File: src/rtl/chan_mux_rr.sv
// N-channel registered stream mux with a source-channel tag on the output.
// Define MUX_RR_EN for round-robin arbitration; otherwise i_sel picks the channel.
module chan_mux_rr #(
   parameter int NCH   = 4,
   parameter int WIDTH = 8,
   parameter int SELW  = 2
) (
   input  logic                  i_clk,
   input  logic                  i_rst,
   input  logic [NCH-1:0]        i_valid,
   input  logic [NCH*WIDTH-1:0]  i_data,
   output logic [NCH-1:0]        o_ready,
   input  logic [SELW-1:0]       i_sel,
   output logic                  o_valid,
   output logic [WIDTH-1:0]      o_data,
   output logic [SELW-1:0]       o_chan,
   input  logic                  i_ready
);

   localparam int unsigned NCHU = NCH;

   logic            ld;
   logic            gv;
   logic            xfer;
   logic [SELW-1:0] g;
   logic [WIDTH-1:0] g_data;

   assign ld = ~o_valid | i_ready;

`ifdef MUX_RR_EN
   logic [SELW-1:0] ptr;
   logic            unused_sel;
   int              idx;

   assign unused_sel = ^i_sel;
   assign gv = |i_valid;

   // Descending scan: the nearest valid channel after ptr is assigned last.
   always_comb begin
      g   = '0;
      idx = 0;
      for (int k = NCH; k >= 1; k--) begin
         idx = (int'(ptr) + k) % NCH;
         if (i_valid[idx]) g = SELW'(idx);
      end
   end

   always_ff @(posedge i_clk or posedge i_rst) begin
      if (i_rst)     ptr <= SELW'(NCH - 1);
      else if (xfer) ptr <= g;
   end
`else
   assign g  = i_sel;
   assign gv = 32'(i_sel) < NCHU;
`endif

   assign xfer   = ld & gv & i_valid[g];
   assign g_data = i_data[int'(g)*WIDTH +: WIDTH];

   always_comb begin
      o_ready = '0;
      if (ld && gv && !i_rst) o_ready[g] = 1'b1;
   end

   always_ff @(posedge i_clk or posedge i_rst) begin
      if (i_rst) begin
         o_valid <= 1'b0;
         o_data  <= '0;
         o_chan  <= '0;
      end else if (xfer) begin
         o_valid <= 1'b1;
         o_data  <= g_data;
         o_chan  <= g;
      end else if (ld) begin
         o_valid <= 1'b0;
      end
   end

endmodule

File: config.mk
export PLATFORM = asap7
export DESIGN_NAME = chan_mux_rr
export DESIGN_NICKNAME = d
export VERILOG_FILES = /design/src/rtl/chan_mux_rr.sv
export SDC_FILE = /design/constraint.sdc
export NUM_CORES = 1
export LEC_CHECK = 0
export BUFFER_PORTS_ARGS = -buffer_cell BUFx2_ASAP7_75t_R
export CORE_MARGIN = 2.5
export CORE_UTILIZATION = 24
export CORNER = BC
export CTS_CLUSTER_DIAMETER = 15
export DETAILED_ROUTE_END_ITERATION = 7
export RECOVER_POWER = 25
export SETUP_SLACK_MARGIN = 40.0
export SKIP_CTS_REPAIR_TIMING = 1
export SLEW_MARGIN = 30
export SYNTH_ARGS = -nofsm -noshare
export SYNTH_HDL_FRONTEND = slang
export SYNTH_SLANG_ARGS = --single-unit
File: constraint.sdc
# times in ps, capacitances in fF
create_clock -name i_clk -period 170 [get_ports i_clk]
set_input_delay 25.5 -clock i_clk [delete_from_list [all_inputs] [get_ports i_clk]]
set_output_delay 25.5 -clock i_clk [all_outputs]
set_load 0.5 [all_outputs]
Yosys cells after proc, flatten, opt, wreduce, memory -nomap -nowiden:

Index checks and enable logic that the tools add are counted.

* logic and storage cells: 20
* bits of input ports: 41
* bits in registers: 11

* reduce and logical (&&, ||, !) cells: 4
* $lt $le $gt $ge: 2
* mux-type cells: 7
* shifts and indexed selects: 1
* bitwise gates (word level): 3

Operators with widths (count)
* $shiftx A32 B6 Y8: 1
* $mux W1: 4
* $mux W4: 1
* $lt A2 B3 Y1 const B: 1
* $bmux W1 S2: 1
* $demux W1 S2: 1
* $ge A2 B1 Y1 const B: 1
* $logic_and A1 B1 Y1: 2
* $reduce_bool A2 Y1: 1
* $and A1 B1 Y1: 1
* $logic_not A1 Y1: 1
* $not A1 Y1: 1
* $or A1 B1 Y1: 1

Longest topological paths before layout:

Gate-level depths: netlist (run 1).

* word-level depth: 5
* mapped depth: 6
* gate-level depth less buffers: 4

Least setup slack after synthesis (run 1):

OpenSTA, ideal clock, no wires.

* kind: register to register
* start point: register o_valid
* end point: register o_chan[1]
* arrival time: 147.5 ps
* required time: 155.2 ps
* path slack: 7.7 ps
* clock period less this slack: 162.3 ps
* stages on the path, launching flop included: 5
* cells stage by stage: DFFASRHQNx1 -> NOR2x2 -> NOR2x2 -> AOI22x1 -> OA21x2

* cells in the longest elaborated chain, start to end: 3

Ends and longest elaborated chain
* from (decl): line 14 `output logic o_valid,`
* from (signal assigned): line 67 `o_valid <= 1'b0;`
* from (signal assigned): line 71 `o_valid <= 1'b1;`
* from (signal assigned): line 75 `o_valid <= 1'b0;`
* $not A1 Y1: line 28 `assign ld = ~o_valid | i_ready;`
* $or A1 B1 Y1: line 28
* $and A1 B1 Y1: line 57 `assign xfer = ld & gv & i_valid[g];`
* to (signal assigned): line 73 `o_chan <= g;`
* to (decl): line 16 `output logic [SELW-1:0] o_chan,`

No other way between the ends.
A chain may end at the register's enable or synchronous reset.

Worst setup path after layout (run 1):

* start point: register o_valid
* end point: output port o_ready[1]

* cells in the longest elaborated chain, start to end: 4

Ends and longest elaborated chain
* $not A1 Y1: line 28
* $or A1 B1 Y1: line 28
* $logic_and A1 B1 Y1: line 62 `if (ld && gv && !i_rst) o_ready[g] = 1'b1;`
* $mux W4: line 62
* to (decl): line 12 `output logic [NCH-1:0] o_ready,`

No other way between the ends.

==> results of run 1 <==
area by class of cell:
class | instances | area (sq um) | area share, %
clock buffer | 4 | 0.292 | 1.37
inverter | 25 | 1.14 | 5.36
multi-input combinational | 75 | 8.14 | 38.4
sequential | 11 | 4.17 | 19.7
tap | 54 | 1.57 | 7.42
tie | 11 | 0.481 | 2.27
timing repair buffer | 69 | 5.42 | 25.6
cell families (layout without fill, tap and decap cells):
kind of cell | count (synthesis) | count (layout) | synth area share (%)
compound gates | 47 | 47 | 39.0
buf+inv | 34 | 98 | 13.0
simple gates | 28 | 28 | 18.3
flops | 11 | 11 | 29.4
other cells | 1 | 11 | 0.308
state kept, by name, indices dropped and copies added, names as in the netlist:
register  cells
o_data        8
o_chan        2
o_valid       1
final timing paths:
kind	startpoint	to	slack, ps	cells after the start
setup / recovery	o_valid$_DFFE_PP0P_	o_ready[1]	-9	5
hold / removal	i_ready	o_valid$_DFFE_PP0P_	4	2
setup reg to reg	o_valid$_DFFE_PP0P_	o_data[2]$_DFFE_PP0P_	6	6
hold reg to reg	o_chan[0]$_DFFE_PP0P_	o_chan[0]$_DFFE_PP0P_	47	2
max in group asynchronous	i_rst	o_data[6]$_DFFE_PP0P_	143	2
min in group asynchronous	i_rst	o_valid$_DFFE_PP0P_	13	2
power by group through the flow:
stage	registers (mW)	clock network (mW)	logic [mW]
after floorplan	0.128	0	0.110
after global placement	0.132	0	0.174
after detailed placement	0.132	0	0.175
after CTS	0.130	0.0637	0.175
after global routing	0.131	0.0671	0.191
final	0.130	0.0625	0.179
layer usage:
| layer | up-vias | GRT usage (%) |
|---|---|---|
| M3 | 97 | 4.80 |
| M4 | 31 | 2.66 |
| M6 | 0 | 0 |
| M5 | 0 | 2.62 |
| M1 | 545 | - |
| M2 | 659 | 6.13 |
| M7 | - | 0 |
per-stage QoR:
step           setup TNS (ps)  hold slack (ps)  std cells  power, mW  cell area [sq um]
2_1_floorplan               0             19.6        131      0.238               14.7
3_3_place_gp                0             35.4        240      0.306               20.4
3_5_place_dp                0             35.7        240      0.307               20.4
4_1_cts                 -46.5             2.16        244      0.369               20.7
5_1_grt                 -37.2             1.73        249      0.389               21.2
6_report                -17.4             3.71        249      0.371               21.2
cell usage in the layout (no fill, tap or decap), types with 9 or more instances in the layout:
cell,netlist,routed
BUFx3,0,17
AO21x1,9,9
OR2x2,9,9
AO221x1,9,9
TIEHIx1,1,11
BUFx2,8,54
DFFASRHQNx1,11,11
INVx1,24,23
OAI21x1,16,16
worst reg2reg max path, stage by stage, from the launching register on:
cell         delay (ps)
DFFASRHQNx1          52
NOR2x2               14
BUFx3                18
NOR2x1               14
AOI22x1              20
BUFx6f               23
OAI21x1              10
==> flow_summary.toml, run 1 <==
[detailed_routing]
via_per_inst = 5.35
wl_m4_microns = 74
ant_nets = 0
totalWireLength_microns = 434
route.m3.wl_microns = 155
vias = 1332
topRoutingLayerUsed = "M5"
firstDrtPassIters = 4
wire_per_inst_microns = 1.74
drt_iter0_drc = 55
routedLengthm2_microns = 161
drc_errors = 0

[worst_setup_path]
critPathTopFamily = "simple AND/OR/NAND/NOR gates"
crit_fanout = 4
critPathMaxStageDelay_ps = 52
crit_arrival_ps = 154
start_kind = "flip-flop"
cp_num_buf_inv = 2
worst_ep_required_time_ps = 145
critPathSlowestCell = "DFFASRHQNx1"
worst_setup_path_end_kind = "output port"
critPathKind = "reg -> out"
path_cells = "NOR2x2, OR3x1, OR2x2, INVx2, BUFx3"

[flow_run]
drv_cap = 0

[cts]
cts_root_buf = "BUFx2"
cts_made_buffers = 3
cts_tree = "built"
clk_pin_slew_ps = 15
clk_latency_ps = 29
cts_max_level = 1
cts_buffer_depth = 2
clock-sinks = 11

[layout]
drive_gt1_share_pct = 50.8
n_fill_cell = 325
nNetsFinal = 237
fin_util_pct = 38.2
areaGrowthSynthToFinish_pct = 49.4
n_antenna_cell = 0

[timing]
timing.final.crit_period_ps = 179
fin_skew_ps = 1.39
max_freq_ghz = 5.58
hold_violations = 0
slew_viol_final = 0
worstMarginPinSlew_ps = 67.6
min_period_over_period_pct = 105
layout_setup_ws_ps = -9.29
rsz0062_at_grt = "yes"
slew_headroom_pct = 78.9
finalSetupViolations = 2

[power]
p_seq_share_pct = 34.9
p_switching_uw = 126
netSwitchingFraction_pct = 34.0
vdd_drop_max_uv = 2480
power_frac_comb_pct = 48.2
p_clk_share_pct = 16.8
cell_internal_pwr_uw = 245
power.leakage_nw = 10.4
power_density_nw_per_um2 = 17500

[placement]
place_congestion = 0.471
dpl.hpwl_microns = 382
port_buffers = 55
dp_slack_ps = 11.4

[logic_synthesis]
syn-mean-instance-area_sq_um = 0.117
synth_top_area_share_pct = 29.4
synth.most_common_cell = "INVx1"
synth_async_sr_flop_share_pct = 100
synth_top_area_cell = "DFFASRHQNx1"
syn_area_sq_um = 14.2
seq_area_frac_synth_pct = 29.4
synth_top_cells_by_area = "DFFASRHQNx1, OAI21x1, AO221x1"
synth_warnings = 1
ys_types = 22
synth_seq_cells = 11
synth_ff_type = "DFFASRHQNx1"
synth_cells = 121
synth_commonest_cells = "INVx1, OAI21x1, DFFASRHQNx1"

[floorplan]
dieArea_sq_um = 161
die_h_microns = 12.7
die_w_microns = 12.7
start_util_pct = 25.6
core_sq_um = 55.5
ios = 56
rows = 27

[grt]
grt_max_degree = 28
grt_use_total_pct = 3.22
grt_pass1_vias = 1261
grt-ovfl-total = 0
grt_pass1_wl_microns = 659

[min_path]
worstHoldPathType = "in -> reg"

[status]
status = "finished, violations left"
violations = "negative setup slack"
(Power assumes the default switching activity.)
==> inputs of run 2 (changes only) <==
==> constraint.sdc (replaced) <==
# times in ps, capacitances in fF
create_clock -name i_clk -period 230 [get_ports i_clk]
set_input_delay 34.5 -clock i_clk [delete_from_list [all_inputs] [get_ports i_clk]]
set_output_delay 34.5 -clock i_clk [all_outputs]
set_load 0.5 [all_outputs]
==> flow_summary.toml, run 2 (same netlist as run 1, synthesis figures left out) <==
[timing]
max_freq_ghz = 5.29
slew_headroom_pct = 74.5
hold_violations = 0
hold-worst-slack_ps = 11.6
rsz0062_at_grt = "yes"
timing.final.crit_period_ps = 189
worstMarginPinSlew_ps = 81.7
slew_viol_final = 0
tns_ps = 0
fin_skew_ps = 0.673
min_period_over_period_pct = 82.2
finalSetupViolations = 0

[detailed_routing]
totalWireLength_microns = 422
wl_m4_microns = 87
routedLengthm2_microns = 138
drt_iter0_drc = 32
wire_per_inst_microns = 1.74
vias = 1295
topRoutingLayerUsed = "M5"
ant_nets = 0
via_per_inst = 5.35
firstDrtPassIters = 4
route.m3.wl_microns = 149
drc_errors = 0

[layout]
largest_reg_flops = 8
mostFrequentLayoutCells = "BUFx2, INVx1, OAI21x1"
drive_gt1_share_pct = 48.9
reg_top3 = "o_data (8), o_chan (2), o_valid (1)"
top_register = "o_data"
n_antenna_cell = 0
nNetsFinal = 230
final_common_cell = "BUFx2"
finalNonFillerCells = 242
areaGrowthSynthToFinish_pct = 45.6

[worst_setup_path]
critical_path_depth = 5
cp_num_buf_inv = 2
critPathSlowestCell = "DFFASRHQNx1"
critPathMaxStageDelay_ps = 52
worst_setup_path_end_kind = "output port"
crit_fanout = 3
crit_arrival_ps = 155
critPathTopFamily = "simple AND/OR/NAND/NOR gates"
r2r_cells = 6
worst_ep_required_time_ps = 196
start_kind = "flip-flop"
path_cells = "NOR2x2, OR3x1, OR2x2, INVx2, BUFx3"
critPathKind = "reg -> out"

[floorplan]
ios = 56
core_sq_um = 55.5
die_h_microns = 12.7
die_w_microns = 12.7
rows = 27
dieArea_sq_um = 161
start_util_pct = 25.6

[grt]
grt_use_total_pct = 3.24
grt_pass1_vias = 1247
grt_max_degree = 25
grt_pass1_wl_microns = 656
grt-ovfl-total = 0

[cts]
clock-sinks = 11
cts_root_buf = "BUFx2"
cts_tree = "built"
cts_max_level = 1
clk_pin_slew_ps = 15
clk_latency_ps = 29
cts_buffer_depth = 2
cts_made_buffers = 3

[power]
power.leakage_nw = 9.92
vdd_drop_max_uv = 2060
power_density_nw_per_um2 = 14200

[placement]
dpl.hpwl_microns = 369
dp_cells = 235
port_buffers = 55
place_congestion = 0.477

[min_path]
worstHoldPathType = "in -> reg"
hold_depth = 2

[flow_run]
drv_cap = 0

[status]
status = "completed"
==> run 2: cell count changes in the layout (fill, tap and decap cells not counted), sizes merged <==
| cell | previous run | this run |
|---|---|---|
| BUF | 73 | 66 |
==> run 2: layout make-up <==
type / count / area [sq um]
clock buffer: 4 / 0.452
fill: 313 / 34.8
inverter: 25 / 1.14
multi-input combinational: 75 / 8.14
sequential: 11 / 4.17
tap: 54 / 1.57
tie: 11 / 0.481
timing repair buffer: 62 / 4.72
==> run 2: per-layer routing <==
metal | vias to the layer above | track usage [%]
M1 | 531 | -
M2 | 624 | 5.73
M3 | 108 | 4.52
M4 | 32 | 3.37
M5 | 0 | 2.86
M6 | 0 | 0
M7 | - | 0
==> run 2: metrics by stage <==
stage | setup slack (ps) | utilization (%) | cell area [sq um] | power (mW)
after floorplan | 67.7 | - | 14.6 | 0.176
after global placement | 35.7 | 35.7 | 19.8 | 0.221
after detailed placement | 35.2 | 35.7 | 19.8 | 0.221
after CTS | 27.1 | 36.6 | 20.3 | 0.293
after global routing | 34.4 | 37.2 | 20.7 | 0.307
final | 40.9 | 37.2 | 20.7 | 0.293
==> run 2: power by group <==
| group | switching [mW] | total [mW] | leakage [nW] | internal, mW |
|---|---|---|---|---|
| registers | 0.00958 | 0.0949 | 1.29 | 0.0853 |
| logic | 0.0580 | 0.126 | 8.27 | 0.0677 |
| clock network | 0.0259 | 0.0725 | 0.359 | 0.0466 |
==> run 2: path summary, 6_finish.rpt <==
kind	from	to	slack, ps
setup / recovery	o_valid$_DFFE_PP0P_	o_ready[1]	41
hold / removal	i_ready	o_valid$_DFFE_PP0P_	12
setup reg to reg	o_valid$_DFFE_PP0P_	o_chan[1]$_DFFE_PP0P_	45
hold reg to reg	o_chan[0]$_DFFE_PP0P_	o_chan[0]$_DFFE_PP0P_	47
max in group asynchronous	i_rst	o_data[4]$_DFFE_PP0P_	194
min in group asynchronous	i_rst	o_data[7]$_DFFE_PP0P_	21
==> inputs of run 3 (changes only) <==
==> constraint.sdc (replaced) <==
# times in ps, capacitances in fF
create_clock -name i_clk -period 180 [get_ports i_clk]
set_input_delay 27 -clock i_clk [delete_from_list [all_inputs] [get_ports i_clk]]
set_output_delay 27 -clock i_clk [all_outputs]
set_load 0.5 [all_outputs]
==> flow_summary.toml, run 3 (same netlist as run 1, synthesis figures left out) <==
[timing]
rsz0062_at_grt = "yes"
hold-worst-slack_ps = 4.79
min_period_over_period_pct = 99.0
max_freq_ghz = 5.61
finalSetupViolations = 0
timing.final.crit_period_ps = 178
tns_ps = 0
hold_violations = 0
worstMarginPinSlew_ps = 67.8
slew_headroom_pct = 78.8
slew_viol_final = 0
fin_skew_ps = 0.961

[floorplan]
rows = 27
ios = 56
start_util_pct = 25.6
dieArea_sq_um = 161
die_w_microns = 12.7
die_h_microns = 12.7
core_sq_um = 55.5

[status]
status = "completed"

[worst_setup_path]
crit_fanout = 2
crit_arrival_ps = 151
cp_num_buf_inv = 2
worst_ep_required_time_ps = 153
critPathTopFamily = "simple AND/OR/NAND/NOR gates"
critPathSlowestCell = "DFFASRHQNx1"
critPathMaxStageDelay_ps = 50
critPathKind = "reg -> out"
worst_setup_path_end_kind = "output port"
path_cells = "NOR2x2, OR3x1, OR2x2, INVx1, BUFx3"
start_kind = "flip-flop"

[power]
power_density_nw_per_um2 = 16600
p_clk_share_pct = 17.3
power_frac_comb_pct = 48.1
vdd_drop_max_uv = 3290
netSwitchingFraction_pct = 34.2
finalPower_uw = 352
cell_internal_pwr_uw = 231
p_switching_uw = 120
power.leakage_nw = 10.3
p_seq_share_pct = 34.6

[detailed_routing]
totalWireLength_microns = 434
wire_per_inst_microns = 1.74
drt_iter0_drc = 32
via_per_inst = 5.28
firstDrtPassIters = 4
ant_nets = 0
vias = 1315
drc_errors = 0

[grt]
grt_busiest_layer = "M2"
grt_pass1_wl_microns = 645
grt_pass1_vias = 1235
grt-ovfl-total = 0
grt_max_degree = 28
grt.m2_usage_pct = 6.13
grt_use_total_pct = 3.15
use_m3_pct = 4.35
m4_usage_pct = 2.91

[layout]
largest_reg_flops = 8
n_fill_cell = 327
finalNonFillerCells = 249
top_register = "o_data"
drive_gt1_share_pct = 50.8
reg_top3 = "o_data (8), o_chan (2), o_valid (1)"
mostFrequentLayoutCells = "BUFx2, INVx1, BUFx3"
nNetsFinal = 237
fin_util_pct = 38.1
areaGrowthSynthToFinish_pct = 49.0
final_common_cell = "BUFx2"
n_antenna_cell = 0

[flow_run]
drv_cap = 0

[cts]
cts_root_buf = "BUFx2"
clk_pin_slew_ps = 15
cts_tree = "built"
clock-sinks = 11
clk_latency_ps = 29
cts_made_buffers = 3
cts_max_level = 1
cts_buffer_depth = 2

[placement]
place_congestion = 0.472
port_buffers = 55
dpl.hpwl_microns = 385
dp_cells = 239

[min_path]
worstHoldPathType = "in -> reg"
run 3: changes by cell type in the layout (fill, tap and decap cells not counted):
cell | previous run | this run
BUFx12 | 1 | 0
BUFx3 | 9 | 18
BUFx2 | 55 | 54
run 3: final cells by class:
cell class	instances	area, sq um	share of cell area (%)
clock buffer	4	0.292	1.38
inverter	25	1.14	5.38
multi-input combinational	75	8.14	38.5
sequential	11	4.17	19.7
tap	54	1.57	7.44
tie	11	0.481	2.27
timing repair buffer	69	5.37	25.4
run 3: worst paths after layout:
path / start / endpoint / slack (ps) / cells after the start
setup / recovery: o_valid$_DFFE_PP0P_ / o_ready[1] / 2 / 5
hold / removal: i_ready / o_valid$_DFFE_PP0P_ / 5 / 2
setup reg to reg: o_valid$_DFFE_PP0P_ / o_chan[1]$_DFFE_PP0P_ / 12 / 7
hold reg to reg: o_chan[0]$_DFFE_PP0P_ / o_chan[0]$_DFFE_PP0P_ / 46 / 2
max in group asynchronous: i_rst / o_chan[1]$_DFFE_PP0P_ / 152 / 2
min in group asynchronous: i_rst / o_valid$_DFFE_PP0P_ / 13 / 2
run 3: routing by layer:
metal / routed length [microns] / vias to the layer above
M1: - / 545
M2: 161 / 641
M3: 148 / 101
M4: 79 / 28
M5: 44 / 0
M6: 0 / 0
M7: 0 / -
run 3: per-stage QoR:
| stage | area [sq um] | worst slack (ps) |
|---|---|---|
| after floorplan | 14.7 | 22.0 |
| after global placement | 20.2 | 17.6 |
| after detailed placement | 20.2 | 15.2 |
| after CTS | 20.5 | -14.9 |
| after global routing | 21.2 | -4.00 |
| final | 21.2 | 1.80 |
run 3: power groups by stage:
stage	Combinational (mW)	Clock (mW)	Sequential, mW
floorplan	0.103	0	0.121
CTS	0.163	0.0619	0.122
finish	0.169	0.0609	0.122
global route	0.181	0.0645	0.123
global placement	0.162	0	0.124
detailed placement	0.163	0	0.125
run 3: worst register-to-register path, stage by stage (launching register included):
cell,delay (ps)
DFFASRHQNx1,50
NOR2x2,12
BUFx6f,15
BUFx3,13
NOR2x1,12
BUFx3,18
AO221x1,21
OA21x2,16
